--- config.mk ---
export PLATFORM = ihp-sg13g2
export DESIGN_NAME = doll_gesture_sequencer
export DESIGN_NICKNAME = d
export VERILOG_FILES = /design/src/rtl/doll_gesture_sequencer.sv
export SDC_FILE = /design/constraint.sdc
export NUM_CORES = 1
export LEC_CHECK = 0
export BUFFER_PORTS_ARGS = -buffer_cell sg13g2_buf_1
export CAP_MARGIN = 40
export CORE_MARGIN = 20
export CORE_UTILIZATION = 55
export CTS_CLUSTER_DIAMETER = 50
export CTS_CLUSTER_SIZE = 5
export DETAILED_ROUTE_END_ITERATION = 12
export PLACE_DENSITY_LB_ADDON = 0.12
export SYNTH_ARGS = -nofsm -noshare
export SYNTH_HDL_FRONTEND = slang
export SYNTH_SLANG_ARGS = --single-unit
--- constraint.sdc ---
create_clock -name clk -period 3.08 [get_ports clk]
set_input_delay 0.308 -clock clk [delete_from_list [all_inputs] [get_ports clk]]
set_output_delay 0.308 -clock clk [all_outputs]
set_load 0.05 [all_outputs]
--- src/rtl/doll_gesture_sequencer.sv ---
// Pose sequencer for the doll's two arm servos: plays one timed gesture per accepted
// request and an optional idle wave loop, with every step timed by a tick prescaler.
module doll_gesture_sequencer #(
    parameter int TICK_DIV  = 50000000,
    parameter int IDLE_WAVE = 1
) (
    input  logic       clk,
    input  logic       rst_n,
    input  logic       req_valid,
    input  logic [2:0] req_gesture,
    output logic       req_ready,
    input  logic       idle_en,
    output logic [2:0] pose,
    output logic       busy,
    output logic       done
);

    localparam int            PW        = (TICK_DIV > 1) ? $clog2(TICK_DIV) : 1;
    localparam logic [PW-1:0] TICK_LAST = PW'(TICK_DIV - 1);
    localparam logic          ANIM_ON   = (IDLE_WAVE != 0);
    localparam logic [2:0]    G_WAVE    = 3'd1;

    typedef enum logic [1:0] {
        IDLE,
        IDLE_ANIM,
        RUN
    } state_t;

    // Gesture ROM: pose shown at each step of each gesture.
    function automatic logic [2:0] rom_pose(input logic [2:0] g, input logic [1:0] s);
        logic [2:0] p;
        case (g)
            3'd1:    p = s[0] ? 3'd5 : 3'd4;
            3'd2:    p = 3'd1;
            3'd3:    p = s[0] ? 3'd4 : 3'd5;
            3'd4:    p = (s == 2'd2) ? 3'd3 : ((s == 2'd0) ? 3'd1 : 3'd2);
            3'd5:    p = s[0] ? 3'd2 : 3'd3;
            3'd6:    p = 3'd2;
            3'd7:    p = 3'd3;
            default: p = 3'd0;
        endcase
        return p;
    endfunction

    function automatic logic [1:0] rom_last_step(input logic [2:0] g);
        logic [1:0] n;
        case (g)
            3'd1, 3'd4, 3'd5: n = 2'd3;
            3'd3:             n = 2'd2;
            default:          n = 2'd0;
        endcase
        return n;
    endfunction

    // Dwell is stored as (ticks - 1); only the single-step gestures hold for two ticks.
    function automatic logic [1:0] rom_dwell_last(input logic [2:0] g);
        logic [1:0] d;
        case (g)
            3'd2, 3'd6, 3'd7: d = 2'd1;
            default:          d = 2'd0;
        endcase
        return d;
    endfunction

    state_t        state_q, state_d;
    logic [2:0]    gesture_q, gesture_d;
    logic [1:0]    step_q, step_d;
    logic [1:0]    dwell_q, dwell_d;
    logic [PW-1:0] presc_q, presc_d;
    logic [2:0]    pose_q, pose_d;
    logic          busy_q, busy_d;
    logic          done_q, done_d;
    logic          ready_q, ready_d;

    logic tick;
    logic accept;
    logic anim_req;

    assign tick     = (presc_q == TICK_LAST);
    assign accept   = req_valid & ready_q;
    assign anim_req = ANIM_ON & idle_en;

    always_ff @(posedge clk or negedge rst_n) begin
        if (!rst_n) begin
            state_q   <= IDLE;
            gesture_q <= 3'd0;
            step_q    <= 2'd0;
            dwell_q   <= 2'd0;
            presc_q   <= '0;
            pose_q    <= 3'd0;
            busy_q    <= 1'b0;
            done_q    <= 1'b0;
            ready_q   <= 1'b1;
        end else begin
            state_q   <= state_d;
            gesture_q <= gesture_d;
            step_q    <= step_d;
            dwell_q   <= dwell_d;
            presc_q   <= presc_d;
            pose_q    <= pose_d;
            busy_q    <= busy_d;
            done_q    <= done_d;
            ready_q   <= ready_d;
        end
    end

    always_comb begin
        state_d   = state_q;
        gesture_d = gesture_q;
        step_d    = step_q;
        dwell_d   = dwell_q;
        presc_d   = tick ? '0 : presc_q + PW'(1);
        pose_d    = pose_q;
        busy_d    = busy_q;
        ready_d   = ready_q;
        done_d    = 1'b0;

        // A request is only acceptable outside RUN, so it preempts both idle states.
        if (accept) begin
            state_d   = RUN;
            gesture_d = req_gesture;
            step_d    = 2'd0;
            dwell_d   = 2'd0;
            presc_d   = '0;
            pose_d    = rom_pose(req_gesture, 2'd0);
            busy_d    = 1'b1;
            ready_d   = 1'b0;
        end else begin
            case (state_q)
                IDLE: begin
                    presc_d = '0;
                    pose_d  = 3'd0;
                    if (anim_req) begin
                        state_d = IDLE_ANIM;
                        step_d  = 2'd0;
                        pose_d  = rom_pose(G_WAVE, 2'd0);
                    end
                end
                IDLE_ANIM: begin
                    if (!anim_req) begin
                        state_d = IDLE;
                        presc_d = '0;
                        pose_d  = 3'd0;
                    end else if (tick) begin
                        step_d = step_q + 2'd1;
                        pose_d = rom_pose(G_WAVE, step_q + 2'd1);
                    end
                end
                RUN: begin
                    if (tick) begin
                        if (dwell_q != rom_dwell_last(gesture_q)) begin
                            dwell_d = dwell_q + 2'd1;
                        end else if (step_q != rom_last_step(gesture_q)) begin
                            step_d  = step_q + 2'd1;
                            dwell_d = 2'd0;
                            pose_d  = rom_pose(gesture_q, step_q + 2'd1);
                        end else begin
                            // The done cycle doubles as the one-cycle rest before any wave restart.
                            state_d = IDLE;
                            step_d  = 2'd0;
                            dwell_d = 2'd0;
                            presc_d = '0;
                            pose_d  = 3'd0;
                            busy_d  = 1'b0;
                            ready_d = 1'b1;
                            done_d  = 1'b1;
                        end
                    end
                end
                default: begin
                    state_d = IDLE;
                end
            endcase
        end
    end

    assign pose      = pose_q;
    assign busy      = busy_q;
    assign done      = done_q;
    assign req_ready = ready_q;

endmodule

==> results.cfg, run 1 <==
[outcome]
status = completed

[setup_path]
path_buf_inv = 0
path_class = reg2reg
path_common_cell = nand4_1
rr_startpoint = presc_q[0]
start_kind = flip-flop
endpoint_kind = flip-flop
cpMaxStageDelayCell = nor4_2
worstReg2RegEnd = presc_q[23]
worstPathCellList = nand4_1, nor4_2, and4_1, nand4_1, nor3_1, a21o_1
r2r_setup_slack_ns = 1.45
crit_arrival_ns = 1.73
path_delay_family = simple AND/OR/NAND/NOR gates
crit_fanout = 7
max_stage_delay_ns = 0.32
reg2reg_depth = 6
cp.required_ns = 3.19

[place]
place_area_um2 = 4050
place_hpwl_um = 4380
place.gp.congestion = 0.491
portBuffers = 12
placed_cells = 250

[detailed_routing]
wl_metal3_um = 2820
ant_nets = 0
drc = 0
metal2Wirelength_um = 2750
wirelength_um = 5650
drtIter0Drc = 77
firstDrtPassIters = 4
metal4_length_um = 70
post_drt_via_cell_ratio = 6.15
via_count = 1637
routedWlPerCell_um = 21.2

[synth]
synth_seq_cells = 41
syn_nets = 240
synth_area_leaders = dfrbpq_1 51%, nor2_1 7.2%, xor2_1 4.8%, xnor2_1 3.3%, mux2_1 3.2%
yosysWarnings = 1
netlist_instances = 233
synth_top_area_cell = dfrbpq_1
synth_cell_type_count = 29
synth_top_area_frac = 0.509
avgSynthCellArea_um2 = 16.9
synthFlopType = dfrbpq_1
synth_area_um2 = 3950
ys_seq_area_frac = 0.509

[power_and_ir_drop]
p_per_area_nw_per_um2 = 298
p_total_w = 0.00126
power.leakage_nw = 170
ir_worst_vdd_v = 0.00195

[global_routing]
overflow = 0
grt_pass1_vias = 1713
grt_pass1_wl_um = 9550
grtUsageTotal = 0.0533
antenna_found_initial = 0
grt_max_degree = 9

[sta]
finalCriticalPeriod_ns = 1.63
drv_fanout = 0
post-route-period-util = 0.529
hold_violations = 0
tns_ns = 0
setup_viol = 0
max_freq_mhz = 614
rsz0062_at_grt = no
maxSlewHeadroom = 0.888
worst_pin_slew_ns = 0.280
skew_ns = 0.00421
drv_slew = 0

[die]
rows = 21
num_io_pins = 13
fp.dieArea_um2 = 15600
die_x_um = 125
coreArea_um2 = 6710
initial_core_util = 0.588
nWellTaps = 0
die_h_um = 125

[cells_and_area]
fin_area_um2 = 4220
areaGrowthSynthToFinish_pct = 6.94
antenna_cells = 0
fin_util = 0.629
nets = 268
drive_gt1_frac = 0.0451
final_cell_count_no_fill = 266

[clock_network]
clock_sinks = 41
cts_tree = built
clkLatencyLatePin_ns = 0.22
cts.root.buffer_cell = buf_4
htree_levels = 3
hold_buffers = 0
cts_resized = 0
clockBufferDepth = 2
clkSlewWorstSetupHoldPaths_ns = 0.04
cts_setup_buffers = 0
numCtsBuffers = 9

[worst_hold_path]
whs_endpoint = state_q[0]
holdPathStages = 3
holdCritStartpoint = idle_en
min_path_type = in2reg

[flow_run]
maxCapViolCount = 0
## synthesized netlist by cell type, types with 2 or more instances
library cell and count:
dfrbpq_1 41, and2_1 8, nand3b_1 5, nand2_1 11, nand4_1 9, nor2b_1 5
or2_1 3, xor2_1 13, mux2_1 7, buf_1 5, a21oi_1 8, nor4_1 3
nor2_1 39, nand2b_1 8, nor4_2 2, a22oi_1 3, or4_1 3, xnor2_1 9
nor3_1 4, nand3_1 13, o21ai_1 11, inv_1 9, a21o_1 8
## report_power, final
group          internal [W]  switching (W)
combinational     0.0000850       0.000120
sequential         0.000782      0.0000346
clock              0.000114       0.000120
## registers in the layout, summed over array words and instances (netlist names)
register   cells
pose           3
gesture_q      3
state_q        2
step_q         2
done           1
presc_q       26
dwell_q        2
req_ready      1
busy           1
## per-stage QoR
step / hold slack, ns / setup WS (ns)
after floorplan: 0.283 / 1.70
after global placement: 0.298 / 1.57
after detailed placement: 0.303 / 1.46
after CTS: 0.301 / 1.44
after global routing: 0.306 / 1.28
final: 0.309 / 1.45
## layout make-up
type | count | area (um2)
fill | 360 | 2490
sequential | 41 | 2010
multi-input combinational | 176 | 1820
timing repair buffer | 24 | 174
clock buffer | 9 | 131
inverter | 9 | 49.0
clock inverter | 7 | 38.1
## cell families (layout without fill, tap and decap cells)
group / after synthesis / in the layout / synth area share
compound gates: 30 / 30 / 0.0777
simple gates: 117 / 117 / 0.270
xor+xnor: 22 / 22 / 0.0809
buf+inv: 16 / 49 / 0.0299
mux: 7 / 7 / 0.0322
flops: 41 / 41 / 0.509
## how the worst max path moves through the flow
stage                          start           to  slack, ns  depth (start not counted)
final                     presc_q[0]  presc_q[23]       1.45                          6
after global routing      presc_q[0]  presc_q[23]       1.28                          6
after CTS                 presc_q[0]  presc_q[23]       1.44                          6
after detailed placement  presc_q[0]  presc_q[23]       1.46                          6
after global placement    presc_q[0]      pose[0]       1.57                          6
after floorplan           presc_q[0]  presc_q[23]       1.70                          7
## layer usage
layer   part of all wire  global-route usage  up-vias
Metal5                 0                   0        -
Metal4             0.012                   0        0
Metal3              0.50              0.0952       12
Metal2              0.49               0.121      734
Metal1                 -                   -      891
## worst min-delay path, cell delays in order
cell	delay (ns)
buf_1	0.09
nand2b_1	0.07
nor2_1	0.03
## cells in the final DEF, fill, tap and decap left out, types with 4 or more instances in the layout
cell      instances
xnor2_1           9
nand2b_1          8
nor2_1           39
buf_1            24
nor3_1            4
dfrbpq_1         41
mux2_1            7
nand2_1          11
nor2b_1           5
buf_4             9
and2_1            8
nand3b_1          5
a21o_1            8
nand3_1          13
o21ai_1          11
a21oi_1           8
nand4_1           9
xor2_1           13
inv_1            16
Power figures use the tool's default switching activity.
==> inputs of run 2 (changes only) <==
==> constraint.sdc (replaced) <==
create_clock -name clk -period 1.7 [get_ports clk]
set_input_delay 0.17 -clock clk [delete_from_list [all_inputs] [get_ports clk]]
set_output_delay 0.17 -clock clk [all_outputs]
set_load 0.05 [all_outputs]
==> run 2 against run 1 <==
Net effect:
- worst setup slack lost 1.2 ns
- cell count increased by 1.1%
- worst hold slack worse by 0.15 ns
- flip-flop and latch count unchanged
- clock skew rose by 0.0025 ns
- largest cell class unchanged
- utilization up 0.32 points
- sequential share of layout area down 0.24 points
==> results.cfg, run 2 (same netlist as run 1, synthesis figures left out) <==
[die]
num_io_pins = 13
die_h_um = 125
fp.dieArea_um2 = 15600
rows = 21
nWellTaps = 0
initial_core_util = 0.588
die_x_um = 125
coreArea_um2 = 6710

[cells_and_area]
nets = 271
fin_util = 0.633
drive_gt1_frac = 0.0446
mostFrequentLayoutCells = 41 x dfrbpq_1, 39 x nor2_1, 27 x buf_1, 16 x inv_1
areaGrowthSynthToFinish_pct = 7.49
layout_commonest_cell = dfrbpq_1
antenna_cells = 0
regMostFlops = presc_q
largest_reg_flops = 26

[place]
portBuffers = 12
place.gp.congestion = 0.498
place_hpwl_um = 4370
place_worst_setup_slack_ns = 0.234

[clock_network]
clkSlewWorstSetupHoldPaths_ns = 0.04
clockBufferDepth = 2
hold_buffers = 0
cts_resized = 0
cts_setup_buffers = 0
numCtsBuffers = 9
clkLatencyLatePin_ns = 0.23
cts.root.buffer_cell = buf_4
htree_levels = 3
clock_sinks = 41
cts_tree = built

[detailed_routing]
post_drt_via_cell_ratio = 6.07
via_count = 1632
routedWlPerCell_um = 21.6
metal2Wirelength_um = 2930
wl_metal3_um = 2810
metal4_length_um = 81
drc = 0
drtIter0Drc = 87
wirelength_um = 5820
ant_nets = 0
firstDrtPassIters = 4

[global_routing]
grt_max_degree = 9
grt_pass1_vias = 1695
antenna_found_initial = 0
grt_pass1_wl_um = 9680
grtUsageTotal = 0.0549
overflow = 0

[sta]
rsz0062_at_grt = no
finalWorstSetupSlack_ns = 0.221
skew_ns = 0.00667
post-route-period-util = 0.870
drv_fanout = 0
max_freq_mhz = 676
hold_violations = 0
setup_viol = 0
finalCriticalPeriod_ns = 1.48
worst_pin_slew_ns = 0.285
drv_slew = 0
tns_ns = 0
maxSlewHeadroom = 0.886

[setup_path]
crit_arrival_ns = 1.58
crit_fanout = 5
endpoint_kind = flip-flop
cp.required_ns = 1.80
worstPathCellList = nand4_1, or2_2, nor4_2, nand3_1, a21o_1, o21ai_1
start_kind = flip-flop
cpMaxStageDelayCell = nand4_1
max_stage_delay_ns = 0.24
path_class = reg2reg

[outcome]
status = completed

[flow_run]
maxCapViolCount = 0

[power_and_ir_drop]
p_per_area_nw_per_um2 = 538
power.leakage_nw = 172
ir_worst_vdd_v = 0.00365

[worst_hold_path]
min_path_type = in2async
run 2: per-layer routing:
metal   share of wire  vias to the layer above  GRT usage
Metal5              0                        -          0
Metal4          0.014                        0          0
Metal2           0.50                      711      0.128
Metal1              -                      897          -
Metal3           0.48                       24     0.0954
run 2: final cells by class:
| cell class | instances | area (um2) |
|---|---|---|
| inverters | 9 | 49.0 |
| repair buffers | 27 | 196 |
| clock inverters | 7 | 38.1 |
| fillers | 342 | 2460 |
| clock buffers | 9 | 131 |
| flip-flops and latches | 41 | 2010 |
| multi-input cells | 176 | 1820 |
run 2: worst max-delay path: cells and delay by family (launching register included):
kind | cells | cell delay [ns]
flip-flops | 1 | 0.22
AO/OA/AOI/OAI | 2 | 0.24
AND/OR/NAND/NOR | 4 | 0.88
run 2: per-stage QoR:
stage	std cells	total power, W	hold WS (ns)	area, um2
floorplan	233	0.00177	0.267	3950
global placement	253	0.00187	0.296	4070
detailed placement	253	0.00187	0.302	4070
CTS	269	0.00230	0.157	4240
global route	269	0.00238	0.150	4240
finish	269	0.00228	0.163	4240
run 2: worst paths after layout:
path | endpoint | slack [ns] | cells past startpoint | from
min in group clk | state_q[0] | 0.17 | 3 | idle_en
max reg2reg | step_q[0] | 0.22 | 6 | presc_q[0]
max | step_q[0] | 0.22 | 6 | presc_q[0]
max in group asynchronous | presc_q[0] | 1.10 | 3 | rst_n
min | state_q[0] | 0.16 | 1 | rst_n
min reg2reg | presc_q[0] | 0.31 | 1 | presc_q[0]
run 2: power by group:
| group | switching (W) | internal [W] |
|---|---|---|
| Clock | 0.000224 | 0.000207 |
| Sequential | 0.0000621 | 0.00142 |
| Combinational | 0.000219 | 0.000156 |
| Total | 0.000504 | 0.00178 |
==> inputs of run 3 (changes only) <==
--- a/config.mk
+++ b/config.mk
@@ -12,7 +12,7 @@
 export CTS_CLUSTER_DIAMETER = 50
 export CTS_CLUSTER_SIZE = 5
 export DETAILED_ROUTE_END_ITERATION = 12
-export PLACE_DENSITY_LB_ADDON = 0.12
+export PLACE_DENSITY = 0.81
 export SYNTH_ARGS = -nofsm -noshare
 export SYNTH_HDL_FRONTEND = slang
 export SYNTH_SLANG_ARGS = --single-unit
==> run 3 against run 2 <==
Net effect:
- clock power hardly changed
- critical path depth is 1 higher
- cell count is 0.74% lower
- largest cell class unchanged
- wire length is 0.70% lower
- clock skew hardly changed
- non-clock buffer count is 2 lower
- cell area is 0.30% lower
- combinational power hardly changed
- global-route usage is 0.098 points lower
- worst hold slack better by 0.0018 ns
- fmax is 2.3% lower
==> results.cfg, run 3 (same netlist as run 1, synthesis figures left out) <==
[detailed_routing]
routedWlPerCell_um = 21.7
post_drt_via_cell_ratio = 6.11
firstDrtPassIters = 4
drtIter0Drc = 47
drc = 0
wirelength_um = 5780
ant_nets = 0
via_count = 1632

[power_and_ir_drop]
share_comb_of_total_power = 0.165
p_per_area_nw_per_um2 = 541
internal_power_w = 0.00178
sw_frac_of_total = 0.223
p_total_w = 0.00229
switching_power_w = 0.000510
power.leakage_nw = 171
power_frac_seq = 0.647
power.clock.fraction = 0.189
ir_worst_vdd_v = 0.00474

[die]
nWellTaps = 0
die_h_um = 125
fp.dieArea_um2 = 15600
initial_core_util = 0.588
coreArea_um2 = 6710
rows = 21
die_x_um = 125
num_io_pins = 13

[cells_and_area]
drive_gt1_frac = 0.0487
multi_input_area_um2 = 1820
antenna_cells = 0
fillCellCount = 346
layout_commonest_cell = dfrbpq_1
areaGrowthSynthToFinish_pct = 7.17
nets = 269
mostFrequentLayoutCells = 41 x dfrbpq_1, 39 x nor2_1, 24 x buf_1, 16 x inv_1
regMostFlops = presc_q
final-seq-area_um2 = 2010
largest_reg_flops = 26

[clock_network]
clock_sinks = 41
htree_levels = 3
numCtsBuffers = 9
clkLatencyLatePin_ns = 0.23
cts_resized = 0
clkSlewWorstSetupHoldPaths_ns = 0.05
cts.root.buffer_cell = buf_4
cts_tree = built
clockBufferDepth = 2
hold_buffers = 0
cts_setup_buffers = 0

[setup_path]
worstPathCellList = nand4_1, or2_2, nor4_2, or2_1, buf_1, nor3_1, a21o_1
max_stage_delay_ns = 0.27
crit_arrival_ns = 1.63
path_class = reg2reg
start_kind = flip-flop
cpMaxStageDelayCell = nand4_1
crit_fanout = 6
cp.required_ns = 1.81
endpoint_kind = flip-flop

[sta]
skew_ns = 0.00656
maxSlewHeadroom = 0.889
setup_viol = 0
tns_ns = 0
max_freq_mhz = 661
worst_pin_slew_ns = 0.277
post-route-period-util = 0.890
drv_slew = 0
drv_fanout = 0
hold_violations = 0
rsz0062_at_grt = no
finalCriticalPeriod_ns = 1.51

[outcome]
status = completed

[global_routing]
grt_pass1_vias = 1618
overflow = 0
grt_max_degree = 9
antenna_found_initial = 0
grtUsageTotal = 0.0539
grt_pass1_wl_um = 9450

[flow_run]
maxCapViolCount = 0

[place]
portBuffers = 12
place.gp.congestion = 0.481
place_hpwl_um = 4380

[worst_hold_path]
min_path_type = in2reg
==> run 3: through the flow <==
step           hold slack, ns  cell area [um2]  utilization  setup WS, ns  instances
2_1_floorplan           0.267             3950            -         0.320        233
3_3_place_gp            0.296             4060        0.606         0.268        251
3_5_place_dp            0.305             4060        0.606         0.189        251
4_1_cts                 0.155             4230        0.631         0.184        267
5_1_grt                 0.149             4230        0.631        0.0447        267
6_report                0.165             4230        0.631         0.186        267
==> run 3: power groups by stage <==
| stage | combinational [W] | sequential [W] | clock (W) |
|---|---|---|---|
| after CTS | 0.000377 | 0.00148 | 0.000442 |
| final | 0.000377 | 0.00148 | 0.000432 |
| after detailed placement | 0.000375 | 0.00150 | 0 |
| after global placement | 0.000370 | 0.00149 | 0 |
| after global routing | 0.000410 | 0.00149 | 0.000471 |
| after floorplan | 0.000255 | 0.00152 | 0 |
==> run 3: critical path, delay by kind of cell, from the launching register on <==
family          cells  cell delay (ns)
compound gates      1             0.10
buf+inv             1             0.15
flops               1             0.23
simple gates        5             0.91
==> run 3: final cells by class <==
| class | instances | share of cell area |
|---|---|---|
| Multi-Input combinational cell | 176 | 0.430 |
| Clock inverter | 7 | 0.00901 |
| Clock buffer | 9 | 0.0309 |
| Inverter | 9 | 0.0116 |
| Sequential cell | 41 | 0.475 |
| Timing Repair Buffer | 25 | 0.0433 |
==> run 3: per-layer routing <==
metal | GRT usage | wire, um | up-vias
Metal2 | 0.136 | 3080 | 706
Metal3 | 0.0858 | 2580 | 28
Metal5 | 0 | 0 | -
Metal4 | 0 | 125 | 0
Metal1 | - | - | 898
==> run 3: path summary, 6_finish.rpt <==
check                                from            to  slack, ns  cells past startpoint
max in group asynchronous           rst_n    presc_q[9]       1.00                      3
min reg2reg                       pose[1]       pose[1]       0.32                      1
max reg2reg                    presc_q[0]   presc_q[23]       0.19                      7
min in group asynchronous           rst_n          busy       0.24                      1
min                        req_gesture[0]  gesture_q[0]       0.17                      2
max                            presc_q[0]   presc_q[23]       0.19                      7
